This design was run with modified .lib files in place of the original ASAP7 PDK's. Gate delays, capacitances and power were changed (see the excerpt below), so these are not the results of the original ASAP7. The PDK's .lef, .gds and wire RC files are unchanged.

--- src/rtl/uart_mon_pkg.sv ---
// uart_mon_pkg: shared types and constants for the UART receive monitor.
package uart_mon_pkg;
    typedef enum logic [2:0] {
        ST_IDLE      = 3'd0,
        ST_START     = 3'd1,
        ST_DATA      = 3'd2,
        ST_STOP      = 3'd3,
        ST_WAIT_IDLE = 3'd4
    } uart_rx_state_e;
    localparam logic [7:0] UART_LF        = 8'h0A;
    localparam int         UART_DATA_BITS = 8;
endpackage

--- src/rtl/uart_mon_fifo.sv ---
// uart_mon_fifo: synchronous FIFO with a registered head output.
module uart_mon_fifo #(
    parameter int WIDTH = 8,
    parameter int DEPTH = 16
) (
    input  logic                       clk,
    input  logic                       rst_n,
    input  logic                       push,
    input  logic [WIDTH-1:0]           din,
    input  logic                       pop,
    output logic [WIDTH-1:0]           dout,
    output logic                       full,
    output logic                       empty,
    output logic [$clog2(DEPTH):0]     count
);
    localparam int AW = $clog2(DEPTH);
    logic [WIDTH-1:0] mem [DEPTH];
    logic [AW-1:0]    wr_ptr, rd_ptr;
    logic             do_push, do_pop;
    assign full    = count == (AW+1)'(DEPTH);
    assign empty   = count == '0;
    assign do_pop  = pop && !empty;
    assign do_push = push && (!full || do_pop);
    always_ff @(posedge clk)
        if (do_push) mem[wr_ptr] <= din;
    // dout is preloaded with whatever will be the head after this edge
    always_ff @(posedge clk or negedge rst_n) begin
        if (!rst_n) begin
            wr_ptr <= '0;
            rd_ptr <= '0;
            count  <= '0;
            dout   <= '0;
        end else begin
            wr_ptr <= do_push ? wr_ptr + 1'b1 : wr_ptr;
            rd_ptr <= do_pop ? rd_ptr + 1'b1 : rd_ptr;
            count  <= count + (AW+1)'(do_push) - (AW+1)'(do_pop);
            if (do_pop)
                dout <= (count == (AW+1)'(1)) ? din : mem[rd_ptr + 1'b1];
            else if (do_push && empty)
                dout <= din;
        end
    end
endmodule

--- src/rtl/uart_rx_monitor.sv ---
// uart_rx_monitor: 8N1 UART receiver feeding a byte FIFO, with eol,
// framing-error and overflow reporting.
module uart_rx_monitor
    import uart_mon_pkg::*;
#(
    parameter int CLKS_PER_BIT = 32,
    parameter int FIFO_DEPTH   = 16
) (
    input  logic                          clk,
    input  logic                          rst_n,
    input  logic                          rx_i,
    output logic [7:0]                    m_data_o,
    output logic                          m_valid_o,
    input  logic                          m_ready_i,
    output logic [$clog2(FIFO_DEPTH):0]   count_o,
    output logic                          eol_o,
    output logic                          frame_err_o,
    output logic                          overflow_o,
    input  logic                          clear_i
);
    localparam int CW = $clog2(CLKS_PER_BIT);
    uart_rx_state_e              state;
    logic                        rx_meta, rx_sync, armed;
    logic [1:0]                  warm;
    logic [CW-1:0]               cnt;
    logic [2:0]                  bit_idx;
    logic [UART_DATA_BITS-1:0]   shreg;
    logic                        half_tick, bit_tick, push, pop, stop_err, full, empty;
    assign half_tick = cnt == CW'(CLKS_PER_BIT / 2 - 1);
    assign bit_tick  = cnt == CW'(CLKS_PER_BIT - 1);
    assign push      = state == ST_STOP && bit_tick && rx_sync;
    assign stop_err  = state == ST_STOP && bit_tick && !rx_sync;
    assign pop       = m_valid_o && m_ready_i;
    assign m_valid_o = !empty;
    // armed blocks a start until the line has been seen idle after reset,
    // so a frame in flight at reset release is never picked up mid-way
    always_ff @(posedge clk or negedge rst_n) begin
        if (!rst_n) begin
            rx_meta <= 1'b1;
            rx_sync <= 1'b1;
            warm    <= '0;
            armed   <= 1'b0;
        end else begin
            rx_meta <= rx_i;
            rx_sync <= rx_meta;
            warm    <= {warm[0], 1'b1};
            armed   <= armed | (warm[1] & rx_sync);
        end
    end
    always_ff @(posedge clk or negedge rst_n) begin
        if (!rst_n) begin
            state   <= ST_IDLE;
            cnt     <= '0;
            bit_idx <= '0;
            shreg   <= '0;
        end else begin
            cnt <= (state == ST_IDLE || (state == ST_START && half_tick) || bit_tick) ? '0 : cnt + 1'b1;
            case (state)
                ST_IDLE:      if (armed && !rx_sync) state <= ST_START;
                ST_START: begin
                    bit_idx <= '0;
                    if (half_tick) state <= rx_sync ? ST_IDLE : ST_DATA;
                end
                ST_DATA: if (bit_tick) begin
                    shreg   <= {rx_sync, shreg[UART_DATA_BITS-1:1]};
                    bit_idx <= bit_idx + 1'b1;
                    if (bit_idx == 3'(UART_DATA_BITS - 1)) state <= ST_STOP;
                end
                ST_STOP:      if (bit_tick) state <= rx_sync ? ST_IDLE : ST_WAIT_IDLE;
                ST_WAIT_IDLE: if (rx_sync) state <= ST_IDLE;
                default:      state <= ST_IDLE;
            endcase
        end
    end
    always_ff @(posedge clk or negedge rst_n) begin
        if (!rst_n) begin
            eol_o       <= 1'b0;
            frame_err_o <= 1'b0;
            overflow_o  <= 1'b0;
        end else begin
            eol_o       <= push && (!full || pop) && shreg == UART_LF;
            frame_err_o <= stop_err | (frame_err_o & !clear_i);
            overflow_o  <= (push && full && !pop) | (overflow_o & !clear_i);
        end
    end
    uart_mon_fifo #(.WIDTH(8), .DEPTH(FIFO_DEPTH)) u_fifo (
        .clk   (clk),
        .rst_n (rst_n),
        .push  (push),
        .din   (shreg),
        .pop   (pop),
        .dout  (m_data_o),
        .full  (full),
        .empty (empty),
        .count (count_o)
    );
endmodule

--- config.mk ---
export PLATFORM = asap7
export DESIGN_NAME = uart_rx_monitor
export DESIGN_NICKNAME = d
export VERILOG_FILES = /design/src/rtl/uart_mon_pkg.sv /design/src/rtl/uart_mon_fifo.sv /design/src/rtl/uart_rx_monitor.sv
export SDC_FILE = /design/constraint.sdc
export NUM_CORES = 1
export LEC_CHECK = 0
export BC_NLDM_LIB_FILES = /design/modified/asap7sc7p5t_AO_RVT_FF_nldm_211120.lib /design/modified/asap7sc7p5t_INVBUF_RVT_FF_nldm_220122.lib /design/modified/asap7sc7p5t_OA_RVT_FF_nldm_211120.lib /design/modified/asap7sc7p5t_SIMPLE_RVT_FF_nldm_211120.lib /design/modified/asap7sc7p5t_SEQ_RVT_FF_nldm_220123.lib
export BUFFER_PORTS_ARGS = -buffer_cell BUFx2_ASAP7_75t_R
export CORE_UTILIZATION = 40
export CORNER = BC
export CTS_CLUSTER_DIAMETER = 5
export CTS_CLUSTER_SIZE = 25
export DETAILED_ROUTE_END_ITERATION = 6
export GPL_TIMING_DRIVEN = 0
export SYNTH_ARGS = -nofsm -noshare
export SYNTH_HDL_FRONTEND = slang
export SYNTH_SLANG_ARGS = --single-unit
--- constraint.sdc ---
# times in ps, capacitances in fF
create_clock -name clk -period 205 [get_ports clk]
set_input_delay 10.25 -clock clk [delete_from_list [all_inputs] [get_ports clk]]
set_output_delay 10.25 -clock clk [all_outputs]
set_load 1 [all_outputs]
--- asap7_excerpts/config.mk ---
# Excerpt of asap7/config.mk
# The design's config.mk overrides what is set with ?=.
export DONT_USE_CELLS          = *x1p*_ASAP7* *xp*_ASAP7*
export DONT_USE_CELLS          += SDF* ICG*
export IO_PLACER_H             ?= M4
export IO_PLACER_V             ?= M5
export PLACE_DENSITY ?= 0.60
export MIN_ROUTING_LAYER       ?= M2
export MIN_CLK_ROUTING_LAYER   ?= M4
export MAX_ROUTING_LAYER       ?= M7
--- asap7_excerpts/tech.lef ---
# Excerpt of asap7/lef/asap7_tech_1x_201209.lef
LAYER M2
  TYPE ROUTING ;
  DIRECTION HORIZONTAL ;
  WIDTH 0.018 ;
  PITCH 0.045 0.036 ;
END M2
LAYER M3
  TYPE ROUTING ;
  DIRECTION VERTICAL ;
  PITCH 0.036 ;
  WIDTH 0.018 ;
END M3
LAYER M4
  TYPE ROUTING ;
  DIRECTION HORIZONTAL ;
  PITCH 0.048 ;
  WIDTH 0.024 ;
END M4
LAYER M5
  TYPE ROUTING ;
  DIRECTION VERTICAL ;
  PITCH 0.048 ;
  WIDTH 0.024 ;
END M5
LAYER M6
  TYPE ROUTING ;
  DIRECTION HORIZONTAL ;
  PITCH 0.064 ;
  WIDTH 0.032 ;
END M6
LAYER M7
  TYPE ROUTING ;
  DIRECTION VERTICAL ;
  PITCH 0.064 ;
  WIDTH 0.032 ;
  TYPE ROUTING ;
  DIRECTION VERTICAL ;
END M7
# Excerpt of asap7/lef/asap7sc7p5t_28_R_1x_220121a.lef
SITE asap7sc7p5t
  CLASS CORE ;
  SIZE 0.054 BY 0.270 ;
END asap7sc7p5t
--- asap7_excerpts/setRC.tcl ---
# Excerpt of asap7/setRC.tcl
# kohm/um and fF/um, for estimates until the routed wires are extracted.
set_layer_rc -layer M2 -resistance 4.62311E-02 -capacitance 1.84542E-01
set_layer_rc -layer M3 -resistance 3.63251E-02 -capacitance 1.53955E-01
set_layer_rc -layer M4 -resistance 2.03083E-02 -capacitance 1.89434E-01
set_layer_rc -layer M5 -resistance 1.93005E-02 -capacitance 1.71593E-01
set_layer_rc -layer M6 -resistance 1.18619E-02 -capacitance 1.76146E-01
set_layer_rc -layer M7 -resistance 1.25311E-02 -capacitance 1.47030E-01
set_wire_rc -signal -resistance 3.23151E-02 -capacitance 1.73323E-01
set_wire_rc -clock -resistance 5.13971E-02 -capacitance 1.44549E-01
--- asap7_excerpts/modified/cells.lib ---
/* modified .lib (not the original values) */
/* An excerpt, not the whole library; the values are the modified ones that the flow read. Cells:
   for some kinds of gate, the type with the most instances after synthesis of run 1. It also covers
   part of the worst setup path after synthesis of run 1. Some of that path's arcs have their delay
   table, with only the index points near the path's slews and loads. Where several tables fit an
   arc's edges, the slowest sets its delay; tables that set no delay on this path are left out. The
   other tables are samples, cut to their first index points. All files have the units and
   conditions of the first. Other cells, attributes and tables are omitted. */
/* /design/modified/asap7sc7p5t_AO_RVT_FF_nldm_211120.lib (modified) */
library (asap7sc7p5t_AO_RVT_FF_nldm_211120) {
  delay_model : table_lookup;
  capacitive_load_unit (1,ff);
  leakage_power_unit : "1pW";
  time_unit : "1ps";
  voltage_unit : "1V";
  nom_voltage : 0.77;
  lu_table_template (delay_template_7x7_x1) {
    variable_1 : input_net_transition;
    variable_2 : total_output_net_capacitance;
  }
  cell (AO21x1_ASAP7_75t_R) {
    area : 0.08748;
    leakage_power () {
      value : 39.3672;
    }
    pin (Y) {
      direction : output;
      function : "(A1 * A2) + (B)";
      timing () {
        related_pin : "A1";
        timing_sense : positive_unate;
        timing_type : combinational;
        cell_rise (delay_template_7x7_x1) {
          index_1 ("5, 10, 20");
          index_2 ("0.72, 1.44, 2.88");
          values ( \
            "9.96746, 11.8062, 15.0998", \
            "10.6772, 12.519, 15.8081", \
            "11.8522, 13.7277, 17.0519" \
          );
        }
      }
    }
    pin (A1) {
      direction : input;
      capacitance : 0.601408;
    }
    pin (A2) {
      direction : input;
      capacitance : 0.615148;
    }
    pin (B) {
      direction : input;
      capacitance : 0.615429;
    }
  }
}
/* /design/modified/asap7sc7p5t_INVBUF_RVT_FF_nldm_220122.lib (modified) */
library (asap7sc7p5t_INVBUF_RVT_FF_nldm_211120) {
  lu_table_template (delay_template_7x7_x1) {
    variable_1 : input_net_transition;
    variable_2 : total_output_net_capacitance;
  }
  cell (BUFx2_ASAP7_75t_R) {
    area : 0.0729;
    leakage_power () {
      value : 48.708;
    }
    pin (Y) {
      direction : output;
      function : "A";
    }
    pin (A) {
      direction : input;
      capacitance : 0.634746;
    }
  }
  cell (BUFx6f_ASAP7_75t_R) {
    area : 0.1458;
    pin (Y) {
      direction : output;
      function : "A";
      timing () {
        related_pin : "A";
        timing_sense : positive_unate;
        timing_type : combinational;
        cell_fall (delay_template_7x7_x1) {
          index_1 ("5, 10");
          index_2 ("5.76, 11.52");
          values ( \
            "14.2235, 17.1561", \
            "16.033, 18.9872" \
          );
        }
      }
    }
    pin (A) {
      direction : input;
      capacitance : 1.46648;
    }
  }
  cell (INVx1_ASAP7_75t_R) {
    area : 0.04374;
    leakage_power () {
      value : 15.6558;
    }
    pin (Y) {
      direction : output;
      function : "!A";
      timing () {
        related_pin : "A";
        timing_sense : negative_unate;
        timing_type : combinational;
        cell_fall (delay_template_7x7_x1) {
          index_1 ("20, 40");
          index_2 ("0.72, 1.44, 2.88");
          values ( \
            "8.11113, 11.0746, 15.6512", \
            "10.1926, 14.1882, 20.3768" \
          );
        }
      }
    }
    pin (A) {
      direction : input;
      capacitance : 0.594833;
    }
  }
}
/* /design/modified/asap7sc7p5t_OA_RVT_FF_nldm_211120.lib (modified) */
library (asap7sc7p5t_OA_RVT_FF_nldm_211120) {
  lu_table_template (delay_template_7x7_x1) {
    variable_1 : input_net_transition;
    variable_2 : total_output_net_capacitance;
  }
  power_lut_template (power_template_7x7_x1) {
    variable_1 : input_transition_time;
    variable_2 : total_output_net_capacitance;
  }
  cell (OA21x2_ASAP7_75t_R) {
    area : 0.10206;
    leakage_power () {
      value : 46.1733;
    }
    pin (Y) {
      direction : output;
      function : "(A1 * B) + (A2 * B)";
      timing () {
        related_pin : "B";
        timing_sense : positive_unate;
        timing_type : combinational;
        when : "(A1 * A2)";
        cell_fall (delay_template_7x7_x1) {
          index_1 ("5, 10");
          index_2 ("1.44, 2.88, 5.76");
          values ( \
            "8.35336, 9.74957, 12.1944", \
            "9.47058, 10.8495, 13.2969" \
          );
        }
      }
      internal_power () {
        related_pin : "B";
        when : "(!A1 * A2)";
        rise_power (power_template_7x7_x1) {
          index_1 ("5, 10, 20");
          index_2 ("1.44, 2.88");
          values ( \
            "0.194568, 0.203572", \
            "0.189281, 0.197688", \
            "0.185019, 0.191035" \
          );
        }
      }
    }
    pin (A1) {
      direction : input;
      capacitance : 0.476135;
    }
    pin (A2) {
      direction : input;
      capacitance : 0.499337;
    }
    pin (B) {
      direction : input;
      capacitance : 0.489967;
    }
  }
}
/* /design/modified/asap7sc7p5t_SIMPLE_RVT_FF_nldm_211120.lib (modified) */
library (asap7sc7p5t_SIMPLE_RVT_FF_nldm_250407) {
  lu_table_template (delay_template_7x7) {
    variable_1 : input_net_transition;
    variable_2 : total_output_net_capacitance;
  }
  power_lut_template (power_template_7x7) {
    variable_1 : input_transition_time;
    variable_2 : total_output_net_capacitance;
  }
  cell (AND2x2_ASAP7_75t_R) {
    area : 0.08748;
    cell_leakage_power : 38.3836;
    leakage_power () {
      value : 38.3836;
    }
    pin (Y) {
      direction : output;
      function : "(A * B)";
      timing () {
        related_pin : "A";
        timing_sense : positive_unate;
        timing_type : combinational;
        cell_rise (delay_template_7x7) {
          index_1 ("5, 10");
          index_2 ("1.44, 2.88");
          values ( \
            "10.5551, 12.3624", \
            "11.2596, 13.0652" \
          );
        }
      }
    }
    pin (A) {
      direction : input;
      capacitance : 0.435456;
    }
    pin (B) {
      direction : input;
      capacitance : 0.444298;
    }
  }
  cell (FAx1_ASAP7_75t_R) {
    area : 0.20412;
    cell_leakage_power : 61.0806;
    leakage_power () {
      value : 61.0806;
    }
    pin (CON) {
      direction : output;
      function : "(!A * !B) + (!A * !CI) + (!B * !CI)";
      timing () {
        related_pin : "CI";
        timing_sense : negative_unate;
        timing_type : combinational;
        when : "(!A * B)";
        cell_rise (delay_template_7x7) {
          index_1 ("5, 10");
          index_2 ("0.72, 1.44, 2.88");
          values ( \
            "8.89337, 11.4556, 16.4526", \
            "9.83413, 12.413, 17.4458" \
          );
        }
      }
    }
    pin (SN) {
      direction : output;
      function : "(A * B * !CI) + (A * !B * CI) + (!A * B * CI) + (!A * !B * !CI)";
    }
    pin (A) {
      direction : input;
      capacitance : 2.22718;
    }
    pin (B) {
      direction : input;
      capacitance : 2.44376;
    }
    pin (CI) {
      direction : input;
      capacitance : 1.79991;
    }
  }
  cell (NAND2x1_ASAP7_75t_R) {
    area : 0.08748;
    cell_leakage_power : 32.8603;
    leakage_power () {
      value : 32.8603;
    }
    pin (Y) {
      direction : output;
      function : "(!A) + (!B)";
      timing () {
        related_pin : "A";
        timing_sense : negative_unate;
        timing_type : combinational;
        cell_rise (delay_template_7x7) {
          index_1 ("5, 10");
          index_2 ("0.72, 1.44, 2.88");
          values ( \
            "5.27336, 6.6349, 9.28152", \
            "6.38791, 7.75758, 10.4222" \
          );
        }
      }
      internal_power () {
        related_pin : "B";
        rise_power (power_template_7x7) {
          index_1 ("5, 10");
          index_2 ("0.72, 1.44, 2.88");
          values ( \
            "0.253812, 0.277499, 0.299171", \
            "0.231492, 0.252042, 0.275945" \
          );
        }
      }
    }
    pin (A) {
      direction : input;
      capacitance : 1.28399;
    }
    pin (B) {
      direction : input;
      capacitance : 1.28585;
    }
  }
  cell (NOR2x1_ASAP7_75t_R) {
    area : 0.08748;
    cell_leakage_power : 27.5237;
    leakage_power () {
      value : 27.5237;
    }
    pin (Y) {
      direction : output;
      function : "(!A * !B)";
      timing () {
        related_pin : "A";
        timing_sense : negative_unate;
        timing_type : combinational;
        cell_rise (delay_template_7x7) {
          index_1 ("5, 10");
          index_2 ("0.72, 1.44, 2.88");
          values ( \
            "7.55087, 9.65316, 13.765", \
            "8.90717, 11.0766, 15.2089" \
          );
        }
      }
    }
    pin (A) {
      direction : input;
      capacitance : 0.936918;
    }
    pin (B) {
      direction : input;
      capacitance : 0.949603;
    }
  }
  cell (OR3x1_ASAP7_75t_R) {
    area : 0.08748;
    cell_leakage_power : 57.5173;
    leakage_power () {
      value : 57.5173;
    }
    pin (Y) {
      direction : output;
      function : "(A) + (B) + (C)";
    }
    pin (A) {
      direction : input;
      capacitance : 0.732138;
    }
    pin (B) {
      direction : input;
      capacitance : 0.686769;
    }
    pin (C) {
      direction : input;
      capacitance : 0.72382;
    }
  }
  cell (OR4x1_ASAP7_75t_R) {
    area : 0.10206;
    pin (Y) {
      direction : output;
      function : "(A) + (B) + (C) + (D)";
      timing () {
        related_pin : "C";
        timing_sense : positive_unate;
        timing_type : combinational;
        cell_fall (delay_template_7x7) {
          index_1 ("5, 10, 20");
          index_2 ("0.72, 1.44");
          values ( \
            "17.5077, 19.5254", \
            "18.1331, 20.1414", \
            "19.37, 21.3758" \
          );
        }
      }
    }
    pin (A) {
      direction : input;
      capacitance : 0.735762;
    }
    pin (B) {
      direction : input;
      capacitance : 0.687282;
    }
    pin (C) {
      direction : input;
      capacitance : 0.685814;
    }
    pin (D) {
      direction : input;
      capacitance : 0.706096;
    }
  }
  cell (TIEHIx1_ASAP7_75t_R) {
    area : 0.04374;
    cell_leakage_power : 0.570798;
    leakage_power () {
      value : 0.570798;
    }
    pin (H) {
      direction : output;
      function : "1";
    }
  }
  cell (XNOR2x2_ASAP7_75t_R) {
    area : 0.16038;
    cell_leakage_power : 111.143;
    leakage_power () {
      value : 111.143;
    }
    pin (Y) {
      direction : output;
      function : "(A * B) + (!A * !B)";
      timing () {
        related_pin : "B";
        timing_sense : non_unate;
        timing_type : combinational;
        cell_rise (delay_template_7x7) {
          index_1 ("5, 10");
          index_2 ("1.44, 2.88, 5.76");
          values ( \
            "22.1056, 24.5833, 29.0109", \
            "23.7053, 26.1754, 30.6083" \
          );
        }
      }
    }
    pin (A) {
      direction : input;
      capacitance : 1.14717;
    }
    pin (B) {
      direction : input;
      capacitance : 1.0752;
    }
  }
}
/* /design/modified/asap7sc7p5t_SEQ_RVT_FF_nldm_220123.lib (modified) */
library (asap7sc7p5t_SEQ_RVT_FF_nldm_220123) {
  lu_table_template (delay_template_7x7) {
    variable_1 : input_net_transition;
    variable_2 : total_output_net_capacitance;
  }
  power_lut_template (passive_power_template_7x1) {
    variable_1 : input_transition_time;
  }
  cell (DFFASRHQNx1_ASAP7_75t_R) {
    area : 0.37908;
    pin (QN) {
      direction : output;
      function : "IQN";
      timing () {
        related_pin : "CLK";
        timing_sense : non_unate;
        timing_type : rising_edge;
        cell_fall (delay_template_7x7) {
          index_1 ("5, 10");
          index_2 ("2.88, 5.76");
          values ( \
            "28.9891, 34.9617", \
            "29.9426, 35.9134" \
          );
        }
      }
    }
    pin (CLK) {
      direction : input;
      capacitance : 0.573593;
    }
    pin (D) {
      direction : input;
      capacitance : 0.710709;
    }
    pin (RESETN) {
      direction : input;
      capacitance : 0.915316;
    }
    pin (SETN) {
      direction : input;
      capacitance : 1.32748;
    }
    ff (IQN,IQNN) {
      clear : "!SETN";
      clocked_on : "CLK";
      next_state : "!D";
      preset : "!RESETN";
    }
  }
  cell (DFFHQNx1_ASAP7_75t_R) {
    area : 0.2916;
    leakage_power () {
      value : 119.051;
    }
    pin (QN) {
      direction : output;
      function : "IQN";
    }
    pin (CLK) {
      direction : input;
      capacitance : 0.595091;
      internal_power () {
        when : "(!D * !QN)";
        fall_power (passive_power_template_7x1) {
          index_1 ("5, 10");
          values ( \
            "0.642345, 0.63716" \
          );
        }
      }
    }
    pin (D) {
      direction : input;
      capacitance : 0.708339;
    }
    ff (IQN,IQNN) {
      clocked_on : "CLK";
      next_state : "!D";
    }
  }
}
(results with the modified .lib)
After elaboration in Yosys (flattened, before gate mapping)
Memories as Yosys holds them, arrays and structs flattened.
Cells that the tools add are included.

storage, ports and cells
  word-level logic and storage cells = 90
  output and inout bits = 17
  memories = 1
  input port bits = 5
  register bits after elaboration = 48
  bits in writable memories = 128

memory list
  name        words  width  rd ports  clocked after memory_dff  wr ports  line                 text
  u_fifo.mem  16     8      1         0                         1         uart_mon_fifo.sv:17  logic [WIDTH-1:0] mem [DEPTH];

operators by class
  bitwise operators = 6
  equality and inequality tests = 16
  reduce and logical (&&, ||, !) cells = 29
  $add $sub $neg = 6
  muxes and demuxes = 17

operator list
  cell                 number
  $mux 3               8
  $mux 8               3
  $pmux 3 s5           1
  $logic_and 1x1->1    13
  $eq 5x5->1 const B   2
  $ne 2x2->1 const B   5
  $add 4x1->4 const B  2
  $eq 8x4->1 const B   1
  $eq 3x2->1 const B   2
  $eq 3x3->1 const B   2
  $pmux 3 s2           1
  $reduce_and 6->1     1
  $add 5x1->5          1
  $add 5x1->5 const B  1
  $eq 5x1->1 const B   1
  $eq 5x4->1 const B   1
  $logic_not 1->1      5
  $logic_not 5->1      1
  $mux 5               1
  $sub 5x1->5          1
  $logic_or 1x1->1     4
  $reduce_and 2->1     2
  $reduce_bool 2->1    2
  $add 3x1->3 const B  1
  other kinds (7)      12

Depth between registers and ports, before layout
Gate-level depths: netlist of run 1.

  depth after elaboration = 9
  depth in mapped cells = 10
  gate-level depth less buffers = 9

Cells and area by module
A second synthesis of run 1 with hierarchy kept.

unflattened totals
  cells, all modules = 860
  area total of the unflattened synthesis = 121.889 um^2

by module, submodules not included
  module           times used  area each (um^2)  cells each  seq. area each (um^2)
  uart_mon_fifo    1           102.308           732         45.285
  uart_rx_monitor  1           19.581            128         10.235

Worst setup path before layout of run 1
No wires, ideal clock.

  path type = register to register
  start point = register cnt[4]
  end point = register u_fifo.count[4]
  cell stages (with the launch flop) = 11
  setup time = 9.1 ps
  arrival time = 200.3 ps
  path buffers = 1
  path slack = -4.4 ps
  data required time = 195.9 ps
  period minus slack after synthesis = 209.4 ps
  path through = DFFASRHQNx1 OR5x1 OR5x1 OR2x6 BUFx6f OR2x2 FAx1 INVx1 OR4x1 OA21x2 XNOR2x2

on the way
  longest elaborated chain between the ends = 6

RTL lines
  element                         line                   text
  start, declared                 uart_rx_monitor.sv:25  logic [CW-1:0] cnt;
  start signal, assigned          uart_rx_monitor.sv:57  cnt <= (state == ST_IDLE || (state == ST_START && half_tick) || bit_tick) ? '0 : cnt + 1'b1;
  $eq 5x5->1                      uart_rx_monitor.sv:30  assign bit_tick = cnt == CW'(CLKS_PER_BIT - 1);
  $logic_and 1x1->1 (2 in a row)  uart_rx_monitor.sv:31  assign push = state == ST_STOP && bit_tick && rx_sync;
  $logic_and 1x1->1               uart_mon_fifo.sv:23    assign do_push = push && (!full || do_pop);
  $add 5x1->5                     uart_mon_fifo.sv:36    count <= count + (AW+1)'(do_push) - (AW+1)'(do_pop);
  $sub 5x1->5                     uart_mon_fifo.sv:36
  end signal, assigned            uart_mon_fifo.sv:36
  end, declared                   uart_mon_fifo.sv:14    output logic [$clog2(DEPTH):0] count

Every way passes these cells.
A chain may end at the register's enable or synchronous reset.

Worst setup path after layout of run 1
  start point = register cnt[1]
  end point = register u_fifo.count[4]

Same word-level chain as after synthesis.

Cells and area after synthesis of run 1, for the excerpt's cell types
cells by type
  cell              number  area of all instances (um^2)
  NAND2x1           175     15.309
  OA21x2            152     15.513
  DFFHQNx1          128     37.325
  INVx1             71      3.106
  DFFASRHQNx1       48      18.196
  BUFx2             36      2.624
  OR3x1             24      2.100
  AND2x2            21      1.837
  AO21x1            21      1.837
  BUFx6f            16      2.333
  OR4x1             14      1.429
  XNOR2x2           12      1.925
  NOR2x1            10      0.875
  FAx1              1       0.204
  TIEHIx1           1       0.044
  other types (27)  168     20.368
  total             898     125.024

Slew, load and delay along the worst setup path after synthesis of run 1
No wires, ideal clock.

launch
  path type = register to register
  launch clock arrival = 0.0 ps

arcs
  cell         pins     edges       slew at the input (ps)  output load (fF)  cell delay (ps)
  DFFASRHQNx1  CLK->QN  rise->fall  0.0                     3.91              30.2
  OR5x1        E->Y     fall->fall  19.7                    1.76              26.6
  OR5x1        E->Y     fall->fall  11.8                    3.64              30.2
  OR2x6        B->Y     fall->fall  18.4                    4.32              15.8
  BUFx6f       A->Y     fall->fall  6.6                     6.79              15.3
  OR2x2        A->Y     fall->fall  9.8                     1.80              12.9
  FAx1         CI->CON  fall->rise  6.2                     2.14              14.1
  INVx1        A->Y     rise->fall  27.4                    0.69              8.7
  OR4x1        C->Y     fall->fall  10.5                    0.48              17.5
  OA21x2       B->Y     fall->fall  6.1                     0.97              8.1
  XNOR2x2      B->Y     fall->rise  4.8                     0.71              20.8

at the end point
  arrival time = 200.3 ps
  data required time = 195.9 ps
  path slack = -4.4 ps

(results with the modified .lib)
==> results of run 1 <==
-- Yosys cell counts, types with 14 or more instances --
| cell | n |
|---|---|
| AND2x2 | 21 |
| AND3x1 | 16 |
| AO21x1 | 21 |
| BUFx2 | 36 |
| BUFx6f | 16 |
| DFFASRHQNx1 | 48 |
| DFFHQNx1 | 128 |
| INVx1 | 71 |
| NAND2x1 | 175 |
| OA211x2 | 28 |
| OA21x2 | 152 |
| OR3x1 | 24 |
| OR4x1 | 14 |
-- cells by family after synthesis --
| kind of cell | count (synthesis) | synth area share |
|---|---|---|
| simple gates | 291 | 0.209 |
| other cells | 1 | 0.000350 |
| xor+xnor | 14 | 0.0180 |
| flops | 176 | 0.444 |
| compound gates | 271 | 0.242 |
| buf+inv | 144 | 0.0842 |
| fa+ha+maj | 1 | 0.00163 |
-- metal layers --
metal | vias up | part of all wire | global-route usage
M7 | - | 0 | 0
M4 | 45 | 0.073 | 0.0205
M1 | 3211 | - | -
M5 | 0 | 0.015 | 0.0169
M3 | 361 | 0.49 | 0.183
M2 | 4862 | 0.42 | 0.227
M6 | 0 | 0 | 0
-- where the power goes --
part | leakage (nW) | internal, mW | switching [mW] | total, mW
Clock | 2.87 | 0.561 | 0.615 | 1.18
Sequential | 21.1 | 1.34 | 0.164 | 1.51
Combinational | 30.1 | 0.970 | 1.23 | 2.20
Total | 54.0 | 2.87 | 2.01 | 4.89
-- registers in the layout, summed over array words and instances, names as in the netlist --
signal,cells
u_fifo.rd_ptr,4
frame_err_o,1
u_fifo.count,5
cnt,5
bit_idx,3
u_fifo.dout,8
u_fifo.wr_ptr,4
rx_sync,1
armed,1
u_fifo.mem,128
eol_o,1
warm,2
rx_meta,1
shreg,8
overflow_o,1
state,3
-- what timing repair did --
item / in CTS / in global routing
gates resized for setup: 2 / 7
setup endpoints to repair: 65 / 33
pin swaps: 2 / 6
endpoints found under the hold margin: 42 / 0
gates cloned: 0 / 2
setup buffers: 7 / 15
hold buffers: 16 / 0
-- metrics by stage --
| step | setup TNS, ps | instance area (sq um) | power (mW) | setup slack [ps] |
|---|---|---|---|---|
| finish | -3.57 | 142 | 4.89 | -3.57 |
| global route | -28.9 | 142 | 5.03 | -10.6 |
| CTS | -2.84 | 141 | 4.87 | -2.84 |
| detailed placement | -206 | 132 | 3.68 | -12.2 |
| global placement | -231 | 132 | 3.67 | -12.5 |
| floorplan | 0 | 127 | 3.22 | 1.42 |
-- layout make-up --
type                       instances  area share
inverter                          71      0.0220
tap                              130      0.0267
timing repair buffer              61      0.0340
tie                               49      0.0151
clock buffer                      19      0.0299
sequential                       176       0.391
buffer                            62      0.0470
clock inverter                    13      0.0192
multi-input combinational        577       0.416
-- placed cells by master (no fill, tap or decap), drive strengths merged, types with 4 or more instances in the layout --
cell       count
OR2           12
TIEHI         49
OR3           29
AND3          16
DFFHQN       128
DFFASRHQN     48
OR4           15
OAI21         13
XNOR2         12
OA211         28
OAI22          6
AOI211         6
AO22          12
INV           77
AO221          4
AND2          21
NOR2          10
AOI21         12
CKINVDC        7
OA22           6
AO32           4
OA21         152
AND4           6
AO21          21
BUF          142
NAND2        175
-- worst register-to-register path: stages (launching register included) --
cell,delay [ps]
DFFASRHQNx1,28
OR5x1,28
OR5x1,26
OR2x6,19
BUFx12f,15
OR2x2,13
FAx1,15
INVx1,10
OR4x1,16
OA21x2,9
XNOR2x2,22
-- worst paths after layout --
kind                         start              end  slack [ps]  depth (start not counted)
max                         cnt[1]  u_fifo.count[4]          -4                         10
min                          rst_n           cnt[1]          -1                          2
max reg2reg                 cnt[1]  u_fifo.count[4]          -4                         10
min reg2reg                warm[0]          warm[1]          18                          1
max in group asynchronous    rst_n          rx_meta         149                          2
min in group clk              rx_i          rx_meta           9                          6
==> results.yml, run 1 <==
sta:
  tightestPinTransition_ps: 219
  finalWorstSetupSlack_ps: -3.57
  drv_slew: 0
  final-hold-violation-count: 3
  finalCritPeriodShare: 1.02
  fin_crit_ps: 209
  rsz0062_at_grt: "true"
  clock-skew-final_ps: 7.83
  clock.fmax_mhz: 4790
  relSlewSlack: 0.317
  finalSetupViolCount: 1
  whs_ps: -1.26
final_layout:
  ff_latch_area_sq_um: 55.5
  synthToLayoutAreaGrowth_pct: 13.7
  fin_util: 0.460
  multi_input_area_sq_um: 59.1
  fillers: 1548
  num_antenna_cells: 0
  drive_above_1_share: 0.390
  stdcell_count: 1158
  nets: 1021
grt:
  grt_pass1_wl_um: 4320
  grt_pass1_vias: 7472
  grt_max_degree: 49
  grt_usage: 0.0920
  globalRouteOverflowTotal: 0
route:
  wl_m3_um: 1410
  via_per_inst: 7.32
  drt-total-wl_um: 2890
  drt_iter0_drc: 201
  wl_m2_um: 1220
  drt_drc_violations_left: 0
  ant_nets: 0
  dr_total_vias: 8479
  avgRoutedWirePerCell_um: 2.49
  wl_m4_um: 210
  dr.pass1.iters: 4
placed_design:
  globalplace.congestion: 0.584
  io_buffers: 21
  dp_cells: 1097
  dp_hpwl_um: 2070
clock_tree:
  clock-root-buffer: "BUFx4"
  clk-insertion-delay-late_ps: 74
  cts-buffers-inserted: 17
  clk_pin_slew_ps: 16
  clockBufferDepth: 2
  cts.sinks: 176
  tritoncts: "built"
  htreeDepth: 4
setup_path:
  end_kind: "flip-flop"
  start_kind: "flip-flop"
  critPathArrivalTime_ps: 271
  crit_slowest_cell: "DFFASRHQNx1"
  critPathBufInv: 2
  worstPathCellList: "OR5x1 > OR5x1 > OR2x6 > BUFx12f > OR2x2 > FAx1 > INVx1 > OR4x1 > OA21x2 > XNOR2x2"
  max_stage_delay_ps: 28
  cpLargestDelayFamily: "simple AND/OR/NAND/NOR gates"
  critPathKind: "reg -> reg"
  cp.required_ps: 267
  critPathMaxFanout: 5
  crit_top_cell: "OR5x1"
job:
  drv_cap: 0
floorplan:
  initial_core_util: 0.405
  die_x_um: 19.7
  boundaryPins: 22
  coreArea_sq_um: 309
  fp.dieH_um: 19.7
  rows: 65
  die-area_sq_um: 387
synthesis:
  synth.top_cells.by_area: "DFFHQNx1 (30%), DFFASRHQNx1 (15%), OA21x2 (12%)"
  yosysTopAreaCell: "DFFHQNx1"
  synth_cell_type_count: 42
  syn_avg_cell_area_sq_um: 0.139
  synthArstFlopShare: 0.273
  ys_warn_count: 1
  synth_top_area_share: 0.299
  synth_cells: 898
  ys.flop_type: "DFFHQNx1"
  ys_ff_latch: 176
  netlist_area_sq_um: 125
  synth.yosys.seq_area_share: 0.444
run_status:
  violations: "hold timing, setup timing"
  status: "finished with violations"
pwr:
  ir_drop_uv: 10600
  leakage_nw: 54.0
  p_per_area_nw_per_um2: 34400
hold_path:
  hold_class: "in -> async"
Power figures use the tool's default switching activity.
==> run 2, diff against run 1 <==
==> constraint.sdc (replaced) <==
# times in ps, capacitances in fF
create_clock -name clk -period 180 [get_ports clk]
set_input_delay 27 -clock clk [delete_from_list [all_inputs] [get_ports clk]]
set_output_delay 27 -clock clk [all_outputs]
set_load 1 [all_outputs]
(results with the modified .lib)
==> results.yml, run 2 (synthesized netlist as in run 1, its figures left out) <==
run_status:
  status: "finished with violations"
  violations: "hold timing, setup timing"
route:
  routed.top_layer: "M5"
  wl_m2_um: 1320
  drt_drc_violations_left: 0
  avgRoutedWirePerCell_um: 2.59
  wl_m3_um: 1530
  drt_iter0_drc: 146
  wl_m4_um: 200
  dr.pass1.iters: 4
  ant_nets: 0
  via_per_inst: 7.32
  dr_total_vias: 8758
  drt-total-wl_um: 3100
setup_path:
  r2r-start: "cnt[1]"
  reg2reg_to: "u_fifo.count[4]"
  cp.required_ps: 241
  end_kind: "flip-flop"
  critPathArrivalTime_ps: 268
  critPathMaxFanout: 5
  r2r_slack_ps: -28
  ff2ff_path_depth: 10
  start_kind: "flip-flop"
  critPathKind: "reg -> reg"
clock_tree:
  cts-buffers-inserted: 17
  tritoncts: "built"
  clk_pin_slew_ps: 16
  cts.sinks: 176
  clock-root-buffer: "BUFx4"
  clk-insertion-delay-late_ps: 74
  clockBufferDepth: 2
  htreeDepth: 4
sta:
  fin_crit_ps: 208
  rsz0062_at_grt: "true"
  fin_setup_tns_ps: -1641
  drv_slew: 0
  clock.fmax_mhz: 4810
  finalSetupViolCount: 125
  relSlewSlack: 0.350
  whs_ps: -1.82
  clock-skew-final_ps: 6.29
  finalCritPeriodShare: 1.15
  final-hold-violation-count: 5
  tightestPinTransition_ps: 208
  finalWorstSetupSlack_ps: -27.8
pwr:
  leakage_nw: 63.2
  p_int_mw: 3.42
  ir_drop_uv: 11500
  p_per_area_nw_per_um2: 38500
  p_switching_mw: 2.35
  combPwrFrac: 0.468
  pwr-share-clk: 0.234
  pwr-share-seq: 0.298
  swShare: 0.407
grt:
  grt_pass1_vias: 7589
  grt_usage: 0.0955
  grt_pass1_wl_um: 4470
  grt_max_degree: 49
  globalRouteOverflowTotal: 0
floorplan:
  rows: 65
  initial_core_util: 0.405
  fp.dieH_um: 19.7
  boundaryPins: 22
  die_x_um: 19.7
  die-area_sq_um: 387
  coreArea_sq_um: 309
placed_design:
  globalplace.congestion: 0.563
  dp_hpwl_um: 2080
  io_buffers: 21
final_layout:
  regMostFlops: "u_fifo.mem"
  fillers: 1576
  final_common_cell: "NAND2x1"
  final_cell_mix: "NAND2x1 (170), OA21x2 (152), DFFHQNx1 (128)"
  top_regs: "u_fifo.mem (128), shreg (8), u_fifo.dout (8)"
  num_antenna_cells: 0
  drive_above_1_share: 0.419
  synthToLayoutAreaGrowth_pct: 19.8
  largest_reg_flops: 128
  nets: 1059
hold_path:
  hold_class: "in -> async"
job:
  drv_cap: 0
[run 2: per-stage QoR]
| step | setup slack, ps | cells | area (sq um) | power, mW | util |
|---|---|---|---|---|---|
| after CTS | -28.6 | 1176 | 147 | 5.61 | 0.475 |
| final | -27.8 | 1196 | 150 | 5.77 | 0.485 |
| after global routing | -34.9 | 1196 | 150 | 5.92 | 0.485 |
| after floorplan | -22.0 | 946 | 128 | 3.67 | - |
| after detailed placement | -35.1 | 1097 | 133 | 4.20 | 0.431 |
| after global placement | -35.0 | 1097 | 133 | 4.20 | 0.431 |
[run 2: critical path, cell delays in order, from the launching register on]
cell and delay (ps):
DFFASRHQNx1 28, OR5x1 27, OR5x1 25, OR2x6 16, BUFx12f 14, OR2x2 12
FAx1 16, INVx1 9, OR4x1 16, OA21x2 9, XNOR2x2 22
[run 2: power by group through the flow]
stage | combinational, mW | clock (mW) | sequential (mW)
floorplan | 1.92 | 0 | 1.75
global placement | 2.43 | 0 | 1.77
detailed placement | 2.43 | 0 | 1.78
CTS | 2.52 | 1.36 | 1.73
global route | 2.79 | 1.40 | 1.73
finish | 2.70 | 1.35 | 1.72
[run 2: repair_timing]
action | CTS | global route
gates cloned | 12 | 5
gates resized for setup | 52 | 35
endpoints found under the hold margin | 5 | 0
pin swaps | 8 | 26
hold buffers | 11 | 0
setup endpoints to repair | 140 | 143
setup buffers | 35 | 19
[run 2: how the worst max path moves through the flow]
stage          startpoint         endpoint  slack [ps]  cells past startpoint
2_1_floorplan      cnt[0]  u_fifo.count[4]         -22                     10
3_3_place_gp       cnt[0]  u_fifo.count[4]         -35                     10
3_5_place_dp     state[2]  u_fifo.count[4]         -35                     10
4_1_cts            cnt[1]  u_fifo.count[4]         -29                     10
5_1_grt            cnt[4]  u_fifo.count[4]         -35                     10
6_report           cnt[1]  u_fifo.count[4]         -28                     10
[run 2: layout make-up]
class / instances / area [sq um] / area share
Multi-Input combinational cell: 580 / 59.8 / 0.399
Sequential cell: 176 / 55.5 / 0.371
Timing Repair Buffer: 99 / 10.7 / 0.0716
Buffer: 59 / 8.16 / 0.0545
Clock buffer: 22 / 4.71 / 0.0314
Tap cell: 130 / 3.79 / 0.0253
Inverter: 71 / 3.15 / 0.0210
Tie cell: 49 / 2.14 / 0.0143
Clock inverter: 10 / 1.79 / 0.0120
[run 2: layer usage]
layer,vias to the layer above,global-route usage
M2,5002,0.236
M4,45,0.0179
M6,0,0
M3,418,0.191
M5,0,0.0188
M7,-,0
M1,3293,-
